$ cat src/rtl/fft_output_streamer.sv
// Drains a finished FFT frame from the even/odd result banks and streams the bins
// in natural order on a valid/ready port, tagged with bin index and block exponent.
module fft_output_streamer #(
  parameter int FFT_N     = 10,
  parameter int FFT_DW    = 16,
  parameter int FFT_BFPDW = 5
) (
  input  logic                   clk,
  input  logic                   rst_n,
  input  logic                   start,
  input  logic [FFT_BFPDW-1:0]   ibfp,
  output logic                   busy,
  output logic                   done,
  output logic                   ract_ram0,
  output logic [FFT_N-2:0]       ra_ram0,
  input  logic [2*FFT_DW-1:0]    rdr_ram0,
  output logic                   ract_ram1,
  output logic [FFT_N-2:0]       ra_ram1,
  input  logic [2*FFT_DW-1:0]    rdr_ram1,
  output logic                   ovalid,
  input  logic                   oready,
  output logic [2*FFT_DW-1:0]    odata,
  output logic [FFT_N-1:0]       oindex,
  output logic                   olast,
  output logic [FFT_BFPDW-1:0]   obfp
);

  localparam int AW = FFT_N - 1;
  localparam int WW = 2 * FFT_DW;

  typedef enum logic [2:0] {
    IDLE,
    FETCH,
    LOAD,
    EMIT0,
    EMIT1
  } state_t;

  state_t               state;
  state_t               state_nxt;
  logic [AW-1:0]        addr;
  logic [AW-1:0]        addr_nxt;
  logic [AW-1:0]        ra_q;
  logic [AW-1:0]        ra_cmb;
  logic [WW-1:0]        even_q;
  logic [WW-1:0]        odd_q;
  logic [FFT_BFPDW-1:0] bfp_q;
  logic                 done_q;
  logic                 rd_en;
  logic                 last;

  assign last = &addr;

  // The next pair is prefetched on the odd-bin handshake, so FETCH runs once per frame.
  always_comb begin
    state_nxt = state;
    addr_nxt  = addr;
    rd_en     = 1'b0;
    ra_cmb    = ra_q;
    ovalid    = 1'b0;
    odata     = '0;
    oindex    = '0;
    olast     = 1'b0;
    unique case (state)
      IDLE: begin
        if (start) begin
          state_nxt = FETCH;
          addr_nxt  = '0;
        end
      end
      FETCH: begin
        rd_en     = 1'b1;
        ra_cmb    = addr;
        state_nxt = LOAD;
      end
      LOAD: begin
        state_nxt = EMIT0;
      end
      EMIT0: begin
        ovalid = 1'b1;
        odata  = even_q;
        oindex = {addr, 1'b0};
        if (oready) state_nxt = EMIT1;
      end
      EMIT1: begin
        ovalid = 1'b1;
        odata  = odd_q;
        oindex = {addr, 1'b1};
        olast  = last;
        if (oready) begin
          if (last) begin
            state_nxt = IDLE;
          end else begin
            rd_en     = 1'b1;
            ra_cmb    = addr + 1'b1;
            addr_nxt  = addr + 1'b1;
            state_nxt = LOAD;
          end
        end
      end
      default: state_nxt = IDLE;
    endcase
  end

  always_ff @(posedge clk) begin
    if (!rst_n) begin
      state  <= IDLE;
      addr   <= '0;
      ra_q   <= '0;
      even_q <= '0;
      odd_q  <= '0;
      bfp_q  <= '0;
      done_q <= 1'b0;
    end else begin
      state  <= state_nxt;
      addr   <= addr_nxt;
      done_q <= (state == EMIT1) && oready && last;
      if (rd_en) ra_q <= ra_cmb;
      if (state == LOAD) begin
        even_q <= rdr_ram0;
        odd_q  <= rdr_ram1;
      end
      if ((state == IDLE) && start) bfp_q <= ibfp;
    end
  end

  assign busy      = (state != IDLE);
  assign done      = done_q;
  assign ract_ram0 = rd_en;
  assign ract_ram1 = rd_en;
  assign ra_ram0   = ra_cmb;
  assign ra_ram1   = ra_cmb;
  assign obfp      = bfp_q;

endmodule

$ cat config.mk
export PLATFORM = ihp-sg13g2
export DESIGN_NAME = fft_output_streamer
export DESIGN_NICKNAME = d
export VERILOG_FILES = /design/src/rtl/fft_output_streamer.sv
export SDC_FILE = /design/constraint.sdc
export NUM_CORES = 1
export LEC_CHECK = 0
export BUFFER_PORTS_ARGS = -buffer_cell sg13g2_buf_2
export CAP_MARGIN = 20
export CORE_MARGIN = 18
export CORE_UTILIZATION = 50
export DETAILED_ROUTE_END_ITERATION = 7
export PLACE_DENSITY = 0.78
export SLEW_MARGIN = 20
export SYNTH_ARGS = -nofsm -noshare
export SYNTH_HDL_FRONTEND = slang
export SYNTH_SLANG_ARGS = --single-unit
$ cat constraint.sdc
create_clock -name clk -period 1.7 [get_ports clk]
set_clock_uncertainty 0.05 [all_clocks]
set_input_delay 0.34 -clock clk [delete_from_list [all_inputs] [get_ports clk]]
set_output_delay 0.34 -clock clk [all_outputs]
set_load 0.02 [all_outputs]
$ cat ihp-sg13g2_excerpts/config.mk
# Some lines of ihp-sg13g2/config.mk
# The design's config.mk overrides what is set with ?=.
export DONT_USE_CELLS += \
sg13g2_lgcp_1 \
sg13g2_sighold \
sg13g2_slgcp_1 \
sg13g2_dfrbp_2
export IO_PLACER_V ?= Metal2
export IO_PLACER_H ?= Metal3
export MIN_ROUTING_LAYER    ?= Metal2
export MAX_ROUTING_LAYER    ?= Metal5
$ cat ihp-sg13g2_excerpts/tech.lef
# Some lines of ihp-sg13g2/lef/sg13g2_tech.lef
LAYER Metal2
  TYPE ROUTING ;
  DIRECTION VERTICAL ;
  PITCH 0.48 ;
  WIDTH 0.20 ;
END Metal2
LAYER Metal3
  TYPE ROUTING ;
  DIRECTION HORIZONTAL ;
  PITCH 0.42 ;
  WIDTH 0.20 ;
END Metal3
LAYER Metal4
  TYPE ROUTING ;
  DIRECTION VERTICAL ;
  PITCH 0.48 ;
  WIDTH 0.20 ;
END Metal4
LAYER Metal5
  TYPE ROUTING ;
  DIRECTION HORIZONTAL ;
  PITCH 0.42 ;
  WIDTH 0.20 ;
END Metal5
# Some lines of ihp-sg13g2/lef/sg13g2_stdcell.lef
SITE CoreSite
  CLASS CORE ;
  SIZE 0.48 BY 3.78 ;
END CoreSite
$ cat ihp-sg13g2_excerpts/setRC.tcl
# Some lines of ihp-sg13g2/setRC.tcl
# Resistance in kohm and capacitance in pF, per um of wire. Final timing uses extracted values instead.
set_layer_rc -layer Metal2 -resistance 2.53519E-03 -capacitance 1.69121E-04
set_layer_rc -layer Metal3 -resistance 1.54329E-03 -capacitance 1.82832E-04
set_layer_rc -layer Metal4 -resistance 6.31424E-04 -capacitance 1.66454E-04
set_layer_rc -layer Metal5 -resistance 6.84051E-04 -capacitance 8.57431E-05
set_wire_rc -signal -resistance 2.07259E-03 -capacitance 1.73072E-04
set_wire_rc -clock -resistance 2.48603E-03 -capacitance 1.44812E-04
$ cat ihp-sg13g2_excerpts/cells.lib
/* Parts of the Liberty data used for synthesis and timing (excerpt, values as in the source).
   Cells: for some kinds of gate, the type with the most total area after synthesis of run 1. It
   also covers part of the worst setup path after synthesis of run 1. Some of that path's arcs have
   their delay table, in full. Where several tables fit an arc's edges, the slowest sets its delay;
   tables that set no delay on this path are left out. Everything else is left out. */
/* ihp-sg13g2/lib/sg13g2_stdcell_typ_1p20V_25C.lib */
library (sg13g2_stdcell_typ_1p20V_25C) {
  delay_model : table_lookup;
  capacitive_load_unit (1,pf);
  leakage_power_unit : "1pW";
  time_unit : "1ns";
  voltage_unit : "1V";
  input_threshold_pct_fall : 50;
  input_threshold_pct_rise : 50;
  nom_temperature : 25;
  nom_voltage : 1.2;
  output_threshold_pct_fall : 50;
  output_threshold_pct_rise : 50;
  slew_lower_threshold_pct_fall : 20;
  slew_lower_threshold_pct_rise : 20;
  slew_upper_threshold_pct_fall : 80;
  slew_upper_threshold_pct_rise : 80;
  operating_conditions (sg13g2_stdcell_typ_1p20V_25C) {
    process : 1;
    temperature : 25;
    voltage : 1.2;
  }
  lu_table_template (TIMING_DELAY_7x7ds1) {
    variable_1 : input_net_transition;
    variable_2 : total_output_net_capacitance;
  }
  cell (sg13g2_a21oi_1) {
    area : 9.072;
    cell_leakage_power : 114.477;
    pin (Y) {
      direction : "output";
      function : "!((A1*A2)+B1)";
      max_capacitance : 0.3;
    }
    pin (A1) {
      direction : "input";
      capacitance : 0.00301392;
    }
    pin (A2) {
      direction : "input";
      capacitance : 0.00304949;
    }
    pin (B1) {
      direction : "input";
      capacitance : 0.00287829;
    }
  }
  cell (sg13g2_a221oi_1) {
    area : 14.5152;
    pin (Y) {
      direction : "output";
      function : "!((A1*A2)+(B1*B2)+C1)";
      max_capacitance : 0.3;
      timing () {
        related_pin : "A2";
        timing_sense : negative_unate;
        timing_type : combinational;
        when : "(A1 * B1 * !B2 * !C1)";
        cell_rise (TIMING_DELAY_7x7ds1) {
          index_1 ("0.0186, 0.0966, 0.174, 0.3294, 0.6408, 1.263, 2.5074");
          index_2 ("0.001, 0.0234, 0.039, 0.0648, 0.108, 0.18, 0.3");
          values ( \
            "0.118621, 0.318279, 0.455509, 0.682144, 1.06126, 1.69295, 2.74547", \
            "0.148888, 0.349803, 0.48724, 0.714417, 1.09371, 1.72585, 2.77782", \
            "0.16945, 0.373222, 0.510878, 0.738071, 1.11769, 1.74922, 2.80309", \
            "0.200227, 0.415539, 0.554807, 0.782205, 1.16219, 1.79458, 2.84683", \
            "0.241427, 0.486626, 0.633852, 0.867223, 1.24912, 1.88153, 2.93511", \
            "0.2868, 0.592015, 0.759565, 1.01333, 1.41199, 2.05194, 3.10514", \
            "0.339234, 0.742133, 0.949066, 1.24206, 1.68704, 2.36914, 3.44898" \
          );
        }
      }
    }
    pin (A1) {
      direction : "input";
      capacitance : 0.00296655;
    }
    pin (A2) {
      direction : "input";
      capacitance : 0.00300247;
    }
    pin (B1) {
      direction : "input";
      capacitance : 0.00292453;
    }
    pin (B2) {
      direction : "input";
      capacitance : 0.00302059;
    }
    pin (C1) {
      direction : "input";
      capacitance : 0.0028559;
    }
  }
  cell (sg13g2_buf_4) {
    area : 14.5152;
    pin (X) {
      direction : "output";
      function : "A";
      max_capacitance : 1.2;
      timing () {
        related_pin : "A";
        timing_sense : positive_unate;
        timing_type : combinational;
        cell_fall (TIMING_DELAY_7x7ds1) {
          index_1 ("0.0186, 0.0966, 0.174, 0.3294, 0.6408, 1.263, 2.5074");
          index_2 ("0.001, 0.0936, 0.156, 0.2592, 0.432, 0.72, 1.2");
          values ( \
            "0.0624446, 0.126646, 0.162059, 0.219971, 0.3164, 0.47678, 0.744084", \
            "0.0998451, 0.165055, 0.200625, 0.258456, 0.354944, 0.515315, 0.782426", \
            "0.124525, 0.191821, 0.227359, 0.285247, 0.381483, 0.541902, 0.809068", \
            "0.159644, 0.231784, 0.267445, 0.325087, 0.421314, 0.581694, 0.848629", \
            "0.206049, 0.287523, 0.324136, 0.381138, 0.476863, 0.636349, 0.903047", \
            "0.260422, 0.356317, 0.393672, 0.451581, 0.546171, 0.704788, 0.970741", \
            "0.316414, 0.433542, 0.476436, 0.536923, 0.632485, 0.792146, 1.05667" \
          );
        }
      }
    }
    pin (A) {
      direction : "input";
      capacitance : 0.00370215;
    }
  }
  cell (sg13g2_dfrbpq_1) {
    area : 48.9888;
    cell_leakage_power : 510.516;
    pin (Q) {
      direction : "output";
      function : "IQ";
      max_capacitance : 0.3;
    }
    pin (CLK) {
      direction : "input";
      capacitance : 0.00276968;
    }
    pin (D) {
      direction : "input";
      capacitance : 0.00141962;
    }
    pin (RESET_B) {
      direction : "input";
      capacitance : 0.00508666;
    }
    ff (IQ,IQN) {
      clear : "RESET_B'";
      clocked_on : "CLK";
      next_state : "D";
    }
  }
  cell (sg13g2_inv_1) {
    area : 5.4432;
    cell_leakage_power : 63.0032;
    pin (Y) {
      direction : "output";
      function : "!(A)";
      max_capacitance : 0.3;
    }
    pin (A) {
      direction : "input";
      capacitance : 0.00286745;
    }
  }
  cell (sg13g2_nand2b_1) {
    area : 9.072;
    cell_leakage_power : 128.618;
    pin (Y) {
      direction : "output";
      function : "!(!A_N*B)";
      max_capacitance : 0.3;
    }
    pin (A_N) {
      direction : "input";
      capacitance : 0.00224218;
    }
    pin (B) {
      direction : "input";
      capacitance : 0.00302537;
    }
  }
  cell (sg13g2_nor3_2) {
    area : 16.3296;
    pin (Y) {
      direction : "output";
      function : "!(A+B+C)";
      max_capacitance : 0.6;
      timing () {
        related_pin : "A";
        timing_sense : negative_unate;
        timing_type : combinational;
        cell_rise (TIMING_DELAY_7x7ds1) {
          index_1 ("0.0186, 0.0966, 0.174, 0.3294, 0.6408, 1.263, 2.5074");
          index_2 ("0.001, 0.0468, 0.078, 0.1296, 0.216, 0.36, 0.6");
          values ( \
            "0.0698204, 0.274513, 0.411829, 0.638429, 1.01783, 1.65016, 2.70379", \
            "0.0948904, 0.301871, 0.439684, 0.66699, 1.04692, 1.67923, 2.73304", \
            "0.109775, 0.323608, 0.461461, 0.688967, 1.06903, 1.70201, 2.75691", \
            "0.128533, 0.362803, 0.502901, 0.731004, 1.11134, 1.74478, 2.79978", \
            "0.149125, 0.428172, 0.57874, 0.814054, 1.19694, 1.83053, 2.88534", \
            "0.168562, 0.527175, 0.698296, 0.957682, 1.35908, 2.00138, 3.05584", \
            "0.199321, 0.666973, 0.881741, 1.18385, 1.63132, 2.31513, 3.39595" \
          );
        }
      }
    }
    pin (A) {
      direction : "input";
      capacitance : 0.00575969;
    }
    pin (B) {
      direction : "input";
      capacitance : 0.0057518;
    }
    pin (C) {
      direction : "input";
      capacitance : 0.00557185;
    }
  }
}
# Word-level counts from Yosys, hierarchy flattened
# Index checks and enable logic that the tools add are counted.
op_classes:
  addsub: 1
  n_eq_ne: 8
  mux: 19
  reduce_logical: 10
op_table:
  columns: ["op", "count"]
  rows:
  - ["32-bit one-hot mux with 2 select lines", 1]
  - ["9-bit 2-to-1 mux", 5]
  - ["9-bit one-hot mux with 2 select lines", 2]
  - ["10-bit one-hot mux with 2 select lines", 1]
  - ["3-bit one-hot mux with 5 select lines", 1]
  - ["9-bit by 1-bit adder with 9-bit output (second input constant)", 1]
  - ["3-bit 2-to-1 mux", 3]
  - ["9-bit AND reduction", 1]
  - ["2-bit inequality test (second input constant)", 4]
  - ["3-bit by 2-bit equality test with 1-bit output (second input constant)", 2]
  - ["1-bit 2-to-1 mux", 4]
  - ["4-bit AND reduction", 1]
  - ["3-bit by 1-bit equality test with 1-bit output (second input constant)", 1]
  - ["3-bit equality test (second input constant)", 1]
  - ["1-bit logical AND", 3]
  - ["3-bit logical NOT", 1]
  - ["3-bit AND reduction", 1]
  - ["3-bit nonzero test", 1]
  - ["2-bit 2-to-1 mux", 1]
  - ["1-bit one-hot mux with 2 select lines", 1]
  - ["2-bit nonzero test", 1]
  - ["2-bit OR reduction", 1]
totals:
  reg_bits: 91
  input_bits: 73
  output_inout_bits: 71
  word_cells: 45

# Longest topological paths before layout
# Gate-level depths: netlist of run 1.
depth:
  word_depth: 4
  depth_mapped: 8
  mapped_depth_nobuf: 6

# Worst setup path after synthesis of run 1
# Ideal clock, no wire load.
synth_timing:
  kind: "register to output"
  start: "register addr[1]"
  end: "output ra_ram1[0]"
  arrival_time_ns: 1.267
  required_ns: 1.310
  setup_slack_ns: 0.043
  stages_incl_launch_ff: 8
  path_buffers: 3
  cell_sequence: "dfrbpq_1 > buf_16 > nand4_1 > buf_4 > nor3_2 > nor2_2 > a221oi_1 > buf_1"
synth_between:
  elab_chain_cells: 4
synth_rtl:
  columns: ["element", "line_no", "source"]
  rows:
  - ["start: declaration", "41", "logic [AW-1:0] addr;"]
  - ["start signal: assignment", "116", "addr <= addr_nxt;"]
  - ["9-bit AND reduction", "52", "assign last = &addr;"]
  - ["9-bit 2-to-1 mux", "91", "if (last) begin"]
  - ["9-bit 2-to-1 mux", "90", "if (oready) begin"]
  - ["9-bit one-hot mux with 2 select lines", "64", "unique case (state)"]
  - ["end: declaration", "18", "output logic [FFT_N-2:0] ra_ram1,"]
# No other way between the ends.

# Worst setup path in the final report of run 1
layout_timing:
  start: "register addr[1]"
  end: "output ra_ram0[3]"
layout_between:
  elab_chain_cells: 4
  elab_cells_between_ends: 5
  classes_between: "add/sub: 1; mux: 3; reduce/logical: 1"
layout_rtl:
  columns: ["element", "line_no", "source"]
  rows:
  - ["9-bit by 1-bit adder with 9-bit output / 9-bit AND reduction (equally long branches)", "95, 52", null]
  - ["9-bit 2-to-1 mux *", "91", null]
  - ["9-bit 2-to-1 mux *", "90", null]
  - ["9-bit one-hot mux with 2 select lines *", "64", null]
  - ["end: declaration", "15", "output logic [FFT_N-2:0] ra_ram0,"]
# Every way passes the cells marked *; elsewhere a longest branch is shown, timed or not.

# Use of the excerpt's cells after synthesis of run 1
synth_cells_by_type:
  columns: ["cell_type", "count", "total_area_um2"]
  rows:
  - ["dfrbpq_1", 91, 4458.0]
  - ["a21oi_1", 82, 743.9]
  - ["nand2b_1", 66, 598.8]
  - ["inv_1", 46, 250.4]
  - ["a221oi_1", 8, 116.1]
  - ["buf_4", 3, 43.5]
  - ["nor3_2", 2, 32.7]
  - ["types not in the excerpt (25)", 269, 2484.4]
  - ["total", 567, 8727.7]

# Slew, load and delay along the worst setup path after synthesis of run 1
# Ideal clock, no wire load.
synth_launch:
  kind: "register to output"
  launch_clock_arrival_ns: 0.0000
synth_path_arcs:
  columns: ["cell_type", "arc", "edge_in_out", "in_slew_ns", "load_pF", "cell_delay_ns", "t_out_ns"]
  rows:
  - ["dfrbpq_1", "CLK to Q", "rise to rise", 0.0000, 0.0173, 0.1948, 0.1948]
  - ["buf_16", "A to X", "rise to rise", 0.0798, 0.0293, 0.0912, 0.2860]
  - ["nand4_1", "B to Y", "rise to fall", 0.0241, 0.0036, 0.0933, 0.3794]
  - ["buf_4", "A to X", "fall to fall", 0.0799, 0.0224, 0.1069, 0.4863]
  - ["nor3_2", "A to Y", "fall to rise", 0.0338, 0.0236, 0.1758, 0.6621]
  - ["nor2_2", "B to Y", "rise to fall", 0.1923, 0.0058, 0.0643, 0.7264]
  - ["a221oi_1", "A2 to Y", "fall to rise", 0.0460, 0.0249, 0.3424, 1.0688]
  - ["buf_1", "A to X", "rise to rise", 0.3740, 0.0200, 0.1986, 1.2674]
synth_capture:
  arrival_time_ns: 1.2674
  required_ns: 1.3100
  setup_slack_ns: 0.0426

==> key figures, run 1 <==
Worst setup path
  • Worst Setup End Kind: output pin
  • CP Max Fanout: 4
  • Worst Setup EP: ra_ram0[3]
  • FF-to-FF End: addr[1]$_SDFFE_PN0P_
  • Crit Path Class: reg -> out
  • CP Data Required Time: 1.31 ns
  • Cells on worst reg2reg path: 17
  • CP startpoint: addr[1]$_SDFFE_PN0P_
  • CP arrival: 1.56 ns
  • Startpoint type of the worst setup path: flip-flop
  • Reg-to-Reg Start: state[0]$_SDFFE_PN0P_
  • Reg2reg setup slack: -0.06 ns

Logic synthesis
  • Yosys Warn Count: 1
  • Distinct cell type count after synthesis: 32
  • Register area share after synthesis: 0.511
  • Syn Inst Count: 567
  • Post-synth top area share: 0.511
  • Post-Syn Area: 8730 sq um
  • Dominant cells by area after synthesis: dfrbpq_1 51%, a21oi_1 8.5%, nand2b_1 6.9%, nand2_1 6.7%, a22oi_1 4.5%
  • FF+latch count, synth: 91
  • Avg Cell Area, Syn: 15.4 sq um
  • Yosys top cell by area: dfrbpq_1
  • Top FF cell, synth: dfrbpq_1

Clock network
  • CTS sink cnt: 91
  • Clock transition at path regs: 0.04 ns
  • TritonCTS clock tree: done
  • Clock latency on the worst-skew pair: around 0.34 ns
  • Clock Path Buffers: 2
  • Cts hold-fix bufs: 0
  • CTS Root Cell: buf_4
  • H-tree levels: 4
  • Clock buffer count from CTS: 17

Power
  • Leakage: 0.362 uW
  • Maximum VDD drop: 6.10 mV
  • PwrDens: 381 nW/um^2
  • Final total power: 4850 uW

Floorplanning
  • # rows: 34
  • Core area: around 17000 sq um
  • # Taps: 0
  • Initial Utilization: 0.516
  • DIE AREA: about 28000 sq um
  • Die W: 168 um
  • Die H: roughly 170 um
  • Ports: between 100 and 150

STA
  • Final Hold Fails: 0
  • Hold slack: 0.121 ns
  • Final min period: 1.95 ns
  • Endpoints failing setup: 22
  • Fmax: slightly above 500 MHz
  • Total negative slack: -4.13 ns
  • Tcrit/Tclk final: 1.15
  • Max-fanout violation count: 1
  • Slew margin rel.: 0.906
  • RSZ-0062 raised after global routing: yes
  • Final critical-path setup slack: -0.251 ns
  • Slew Viols, Final: 0
  • Worst-margin pin slew: 0.236 ns

Route
  • Vias: 5157
  • Routed len/inst: roughly 24 um
  • DRT iter0 DRCs: 297
  • Final WL: 22.5 mm
  • DR WL Metal4: 1.77 mm
  • Routed Metal3 length: 9.04 mm
  • Final ANT Viol Nets: 0
  • Routed vias/inst: 5.54
  • Metal2 wire length: 11.7 mm
  • Drt pass-1 iters: 5
  • Post-route DRC: 0

Global route
  • Largest net degree at the start of global routing: 17
  • First-pass GRT wire length: between 30 and 40 mm
  • Vias in the first global route: roughly 5200
  • Antenna violations before repair: 0
  • Overall routing resource usage: 0.102
  • GRT Residual Overflow: 0

Run
  • # Max-Cap Violations: 0

Outcome
  • Failing checks: fanout limit, setup timing
  • Status: finished, violations left

Hold path
  • Worst Min Path Start: rdr_ram1[7]
  • Worst hold path class: in -> reg

Final layout
  • Share of post-route cells with drive strength above 1: 0.260
  • Final core utilization: 0.752
  • ANT cells: 0
  • Layout area overhead: 45.7%
  • Nets: around 1000

Place
  • Final GP Congestion: 0.521
  • Worst slack at placement: 0.0479 ns
  • IO Port Bufs: 143
  • DPL Wire Length: around 15 mm
critical path: stages (launching register included):
cell and delay [ns]:
dfrbpq_2 0.20, nand4_1 0.16, buf_2 0.13, or3_2 0.22, a21oi_2 0.12, buf_2 0.11, a221oi_1 0.10, inv_1 0.07
buf_2 0.11
cell usage in the layout, fill, tap and decap left out, drive strengths merged, types with 7 or more instances in the layout:
cell    instances
a21oi          83
a221oi          8
a22oi          36
and2           22
buf           327
dfrbpq         91
inv            51
mux2            7
nand2          83
nand2b         66
nand3           7
nor2           17
nor3           10
o21ai          13
tiehi          91
how the worst min path moves through the flow:
stage                                    endpoint  slack, ns  cells after the start
final                       odd_q[7]$_SDFFE_PN0P_       0.12                      3
after global routing      even_q[17]$_SDFFE_PN0P_       0.09                      3
after CTS                   odd_q[7]$_SDFFE_PN0P_       0.11                      3
after detailed placement   odd_q[12]$_SDFFE_PN0P_       0.25                      2
after global placement     odd_q[31]$_SDFFE_PN0P_       0.24                      2
after floorplan            even_q[0]$_SDFFE_PN0P_       0.23                      2
power by group:
group | switching [uW] | total [uW] | internal, uW
Clock | 548 | 1270 | 719
Sequential | 35.3 | 3060 | 3020
Combinational | 261 | 523 | 261
layout make-up:
| type | instances | area [sq um] |
|---|---|---|
| Fill cell | 745 | 4180 |
| Multi-Input combinational cell | 371 | 3520 |
| Inverter | 46 | 270 |
| Clock inverter | 5 | 27.2 |
| Sequential cell | 91 | 4470 |
| Timing Repair Buffer | 310 | 3380 |
| Tie cell | 91 | 660 |
| Clock buffer | 17 | 392 |
per-stage QoR:
stage | instance area, sq um | std cells
floorplan | 9380 | 657
global placement | 10700 | 819
detailed placement | 10700 | 820
CTS | 12000 | 918
global route | 12700 | 931
finish | 12700 | 931
routing by layer:
metal / global-route usage / share of wire
Metal3: 0.149 / 0.40
Metal5: 0 / 0.00058
Metal4: 0.00775 / 0.078
Metal2: 0.268 / 0.52
registers in the layout, summed over array words and instances (netlist names):
| name | flops |
|---|---|
| even_q | 32 |
| odd_q | 32 |
| addr | 9 |
| ra_q | 9 |
| obfp | 5 |
| state | 3 |
| done | 1 |
repair_timing:
item	in CTS	in global routing
setup buffers	77	38
endpoints found under the setup margin	62	73
pin swaps	19	32
resized for setup	55	70
synth_stat cells (all sizes together), types with 7 or more instances:
cell	number
a21oi	83
a221oi	8
a22oi	36
and2	22
buf	58
dfrbpq	91
inv	46
mux2	7
nand2	83
nand2b	66
nand3	7
nor2	17
nor3	10
o21ai	13
cell families after synthesis:
kind of cell,Yosys count,share of synthesized area
and+or+nand+nor,221,0.217
AOI/OAI and AO/OA,143,0.163
buffers and inverters,104,0.0942
DFF,91,0.511
muxes,7,0.0146
other,1,0.000832
(Power assumes the default switching activity.)
==> run 2: changes to the inputs <==
==> constraint.sdc (replaced) <==
create_clock -name clk -period 1.7 [get_ports clk]
set_clock_uncertainty 0.05 [all_clocks]
set_input_delay 0.085 -clock clk [delete_from_list [all_inputs] [get_ports clk]]
set_output_delay 0.085 -clock clk [all_outputs]
set_load 0.02 [all_outputs]
==> key figures, run 2 (synthesis results as in run 1) <==
Clock network
  • TritonCTS clock tree: done
  • Clock transition at path regs: 0.04 ns
  • Clock buffer count from CTS: 17
  • CTS sink cnt: 91
  • Clock latency on the worst-skew pair: 0.33 ns
  • CTS Root Cell: buf_4
  • Clock Path Buffers: 2
  • H-tree levels: 4

Place
  • IO Port Bufs: around 140
  • Placed insts: between 800 and 900
  • Area of placed instances: approximately 11000 sq um
  • DPL Wire Length: roughly 15 mm
  • Final GP Congestion: between 0.5 and 0.6

Final layout
  • ANT cells: 0
  • Biggest registers after layout: even_q (32), odd_q (32)
  • Nets: 980
  • Area of the multi-input gates: 3480 sq um
  • Register Area: 4460 sq um
  • Most frequent cells in the layout: 150 x buf_2, 91 x tiehi, 88 x dfrbpq_1, 81 x a21oi_1, 78 x nand2_1
  • Final std cells w/o fill: 910
  • FILL cells: 776
  • Share of post-route cells with drive strength above 1: 0.212
  • Finished Cell Area: 12300 sq um
  • Layout area overhead: 41.3%
  • Most common library cell in the layout ignoring fill and taps: buf_2

Route
  • Vias: approximately 5000
  • Routed vias/inst: 5.43
  • DRT iter0 DRCs: roughly 350
  • Drt pass-1 iters: 5
  • Routed len/inst: 23.1 um
  • Final ANT Viol Nets: 0
  • Final WL: 21.1 mm
  • Post-route DRC: 0

Power
  • Switching Share: 0.173
  • Maximum VDD drop: between 7 and 8 mV
  • Sequential Power Share: 0.629
  • P_int: ~4000 uW
  • Clock group share of total power: 0.263
  • PwrDens: 394 nW/um^2
  • Final total power: 4870 uW
  • Net switching power: 842 uW
  • Combinational fraction of design power: 0.108
  • Leakage: roughly 0.37 uW

Worst setup path
  • CP arrival: 1.50 ns
  • CP Data Required Time: 1.56 ns
  • CP Max Fanout: 6
  • Startpoint type of the worst setup path: flip-flop
  • Worst Setup End Kind: output pin
  • Crit Path Class: reg -> out
  • Cells on worst reg2reg path: 5

Global route
  • Vias in the first global route: 4977
  • Largest net degree at the start of global routing: 17
  • Antenna violations before repair: 0
  • GRT Residual Overflow: 0
  • Overall routing resource usage: 0.100
  • First-pass GRT wire length: 32.7 mm

STA
  • Total negative slack: 0 ns
  • Final min period: 1.63 ns
  • Max-fanout violation count: 1
  • Slew margin rel.: 0.845
  • Tcrit/Tclk final: 0.959
  • Endpoints failing setup: 0
  • Hold slack: about 0.24 ns
  • Slew Viols, Final: 0
  • Worst-margin pin slew: around 0.39 ns
  • Fmax: 613 MHz
  • Final Hold Fails: 0

Outcome
  • Failing checks: fanout limit
  • Status: finished, violations left

Floorplanning
  • DIE AREA: 28300 sq um
  • Initial Utilization: 0.516
  • Die H: between 150 and 200 um
  • Ports: 144
  • # Taps: 0
  • # rows: 34
  • Core area: between 15000 and 20000 sq um
  • Die W: 168 um

Hold path
  • Worst hold path class: in -> reg
  • Hold path depth: 4

Run
  • # Max-Cap Violations: 0
run 2: final cells by class:
class                   count  area share
clock buffers              17      0.0318
clock inverters             5     0.00221
inverters                  46      0.0205
multi-input cells         371       0.282
flip-flops and latches     91       0.362
tie cells                  91      0.0536
repair buffers            289       0.248
run 2: power by group through the flow:
stage / Combinational, uW / Clock (uW) / Sequential [uW]
2_1_floorplan: 269 / 0 / 3080
3_3_place_gp: 394 / 0 / 3090
3_5_place_dp: 402 / 0 / 3090
4_1_cts: 509 / 1300 / 3060
5_1_grt: 576 / 1380 / 3060
6_report: 525 / 1280 / 3060
run 2: what timing repair did:
item                       4_1_cts  5_1_grt
setup endpoints to repair       40       41
hold endpoints to repair        71        0
gates resized for setup          3       18
setup buffers                    4        7
pin swaps                        2        9
hold buffers                    72        0
run 2: per-stage QoR:
step	utilization	setup WS [ns]
6_report	0.730	0.0699
5_1_grt	0.730	-0.00254
4_1_cts	0.723	0.00717
3_5_place_dp	0.626	0.245
3_3_place_gp	0.626	0.310
2_1_floorplan	-	0.298
run 2: critical path, stage by stage, from the launching register on:
cell and delay (ns):
dfrbpq_2 0.22, nand4_1 0.21, buf_2 0.15, or2_2 0.16, nand2_1 0.07, nand4_1 0.15
nand3b_1 0.10, buf_2 0.12
run 2: metal layers:
| layer | global-route usage | vias to the layer above | wire length, um |
|---|---|---|---|
| Metal3 | 0.141 | 190 | 8460 |
| Metal5 | 0 | - | 0 |
| Metal1 | - | 2538 | - |
| Metal4 | 0.00194 | 0 | 987 |
| Metal2 | 0.275 | 2213 | 11600 |
run 2: worst paths after layout:
path | from | slack (ns) | end
worst max-delay path | addr[3]$_SDFFE_PN0P_ | 0.07 | ra_ram1[5]
worst min-delay path | rdr_ram0[4] | 0.24 | even_q[4]$_SDFFE_PN0P_
worst max register to register | state[1]$_SDFFE_PN0P_ | 0.32 | obfp[4]$_SDFFE_PN0P_
worst min register to register | state[2]$_SDFFE_PN0P_ | 0.25 | state[0]$_SDFFE_PN0P_
==> run 3: changes to the inputs <==
--- a/constraint.sdc
+++ b/constraint.sdc
@@ -4,2 +4,2 @@
 set_output_delay 0.085 -clock clk [all_outputs]
-set_load 0.02 [all_outputs]
+set_load 0.05 [all_outputs]
==> key figures, run 3 (synthesis results as in run 1) <==
Outcome
  • Failing checks: fanout limit
  • Status: finished, violations left

Power
  • Net switching power: 850 uW
  • P_int: 4030 uW
  • Final total power: between 4000 and 5000 uW
  • PwrDens: 386 nW/um^2
  • Maximum VDD drop: 7.24 mV
  • Leakage: about 0.36 uW
  • Combinational fraction of design power: 0.116
  • Clock group share of total power: 0.257
  • Switching Share: 0.174
  • Sequential Power Share: 0.627

Final layout
  • Most frequent cells in the layout: 135 x buf_2, 91 x tiehi, 85 x dfrbpq_1, 84 x buf_1, 81 x a21oi_1
  • Nets: 1004
  • ANT cells: 0
  • Biggest registers after layout: even_q (32), odd_q (32)
  • Most common library cell in the layout ignoring fill and taps: buf_2
  • Final core utilization: 0.749
  • Share of post-route cells with drive strength above 1: 0.214
  • Layout area overhead: 45.1%

Route
  • Post-route DRC: 0
  • Routed len/inst: 23.1 um
  • Top Metal Used: Metal5
  • Final WL: 21.6 mm
  • DR WL Metal4: approximately 1.1 mm
  • Metal2 wire length: 11.9 mm
  • Routed vias/inst: 5.33
  • Routed Metal3 length: about 8.6 mm
  • Vias: 4979
  • Drt pass-1 iters: 5
  • Final ANT Viol Nets: 0
  • DRT iter0 DRCs: 349

Global route
  • Antenna violations before repair: 0
  • Vias in the first global route: 4784
  • GRT Residual Overflow: 0
  • First-pass GRT wire length: 32.5 mm
  • Largest net degree at the start of global routing: 17
  • Overall routing resource usage: 0.0997

Clock network
  • CTS Root Cell: buf_4
  • CTS sink cnt: 91
  • Clock buffer count from CTS: 17
  • Clock latency on the worst-skew pair: 0.33 ns
  • H-tree levels: 4
  • Clock transition at path regs: around 0.04 ns
  • TritonCTS clock tree: done
  • Clock Path Buffers: 2

Floorplanning
  • # Taps: 0
  • Initial Utilization: 0.516
  • Core area: 16900 sq um
  • Ports: 144
  • Die W: 168 um
  • DIE AREA: approximately 28000 sq um
  • # rows: 34
  • Die H: approximately 170 um

STA
  • Slew margin rel.: 0.867
  • Worst-margin pin slew: 0.334 ns
  • Final Hold Fails: 0
  • Endpoints failing setup: 0
  • Tcrit/Tclk final: 0.962
  • RSZ-0062 raised after global routing: yes
  • Final critical-path setup slack: 0.0650 ns
  • Fmax: 612 MHz
  • Hold slack: 0.248 ns
  • Slew Viols, Final: 0
  • Final min period: 1.64 ns
  • Max-fanout violation count: 1
  • Total negative slack: 0 ns

Place
  • Final GP Congestion: 0.535
  • Worst slack at placement: roughly 0.17 ns
  • DPL Wire Length: 15.4 mm
  • IO Port Bufs: 143

Worst setup path
  • CP bufs+invs: 2
  • CP peak stage delay: 0.24 ns
  • CP top delay family: simple AND/OR/NAND/NOR gates
  • Cell Chain, Critical Path: nand3_1 -> buf_1 -> nor3_2 -> nor2_2 -> a221oi_1 -> buf_4
  • CP arrival: 1.50 ns
  • Startpoint type of the worst setup path: flip-flop
  • Crit-path slowest cell: dfrbpq_1
  • Crit Path Class: reg -> out
  • Worst Setup End Kind: output pin
  • CP Data Required Time: 1.56 ns
  • CP Max Fanout: 6

Run
  • # Max-Cap Violations: 0

Hold path
  • Worst hold path class: in -> reg
## run 3: changes by cell type in the layout (fill, tap and decap cells not counted), sizes merged
cell	delta
buf	+24
## run 3: final timing paths
check	from	endpoint	slack [ns]	cells after the start
setup / recovery	addr[6]$_SDFFE_PN0P_	ra_ram1[0]	0.06	6
hold / removal	rdr_ram1[5]	odd_q[5]$_SDFFE_PN0P_	0.25	4
setup reg to reg	state[1]$_SDFFE_PN0P_	odd_q[24]$_SDFFE_PN0P_	0.20	8
hold reg to reg	odd_q[0]$_SDFFE_PN0P_	odd_q[0]$_SDFFE_PN0P_	0.25	2
## run 3: worst reg2reg max path, stage by stage, from the launching register on
cell and delay, ns:
dfrbpq_1 0.24, nor2b_1 0.15, and2_2 0.17, buf_1 0.11, buf_1 0.16, buf_1 0.12, buf_1 0.16, nand2_1 0.10
a21oi_1 0.11
## run 3: final cells by class
cell class	count	area, sq um
sequential	91	4470
fill	754	4240
multi-input combinational	371	3470
timing repair buffer	313	3390
tie	91	660
clock buffer	17	392
inverter	46	254
clock inverter	5	27.2
## run 3: per-layer routing
metal   GRT usage  up-vias
Metal5          0        -
Metal4   0.000323        5
Metal3      0.141      195
Metal2      0.274     2205
Metal1          -     2574
## run 3: power groups by stage
| stage | combinational [uW] | sequential [uW] | clock [uW] |
|---|---|---|---|
| 3_3_place_gp | 420 | 3090 | 0 |
| 6_report | 566 | 3060 | 1260 |
| 4_1_cts | 540 | 3060 | 1280 |
| 5_1_grt | 616 | 3070 | 1360 |
| 3_5_place_dp | 431 | 3090 | 0 |
| 2_1_floorplan | 286 | 3090 | 0 |
## run 3: through the flow
step	std cells	cell area, sq um
2_1_floorplan	657	9390
3_3_place_gp	805	10600
3_5_place_dp	807	10600
4_1_cts	908	12300
5_1_grt	934	12700
6_report	934	12700
## run 3: repair_timing
action | 4_1_cts | 5_1_grt
gates resized for setup | 6 | 41
setup buffers | 7 | 26
hold buffers | 72 | 0
pin swaps | 3 | 15
endpoints found under the setup margin | 53 | 57
hold endpoints to repair | 71 | 0
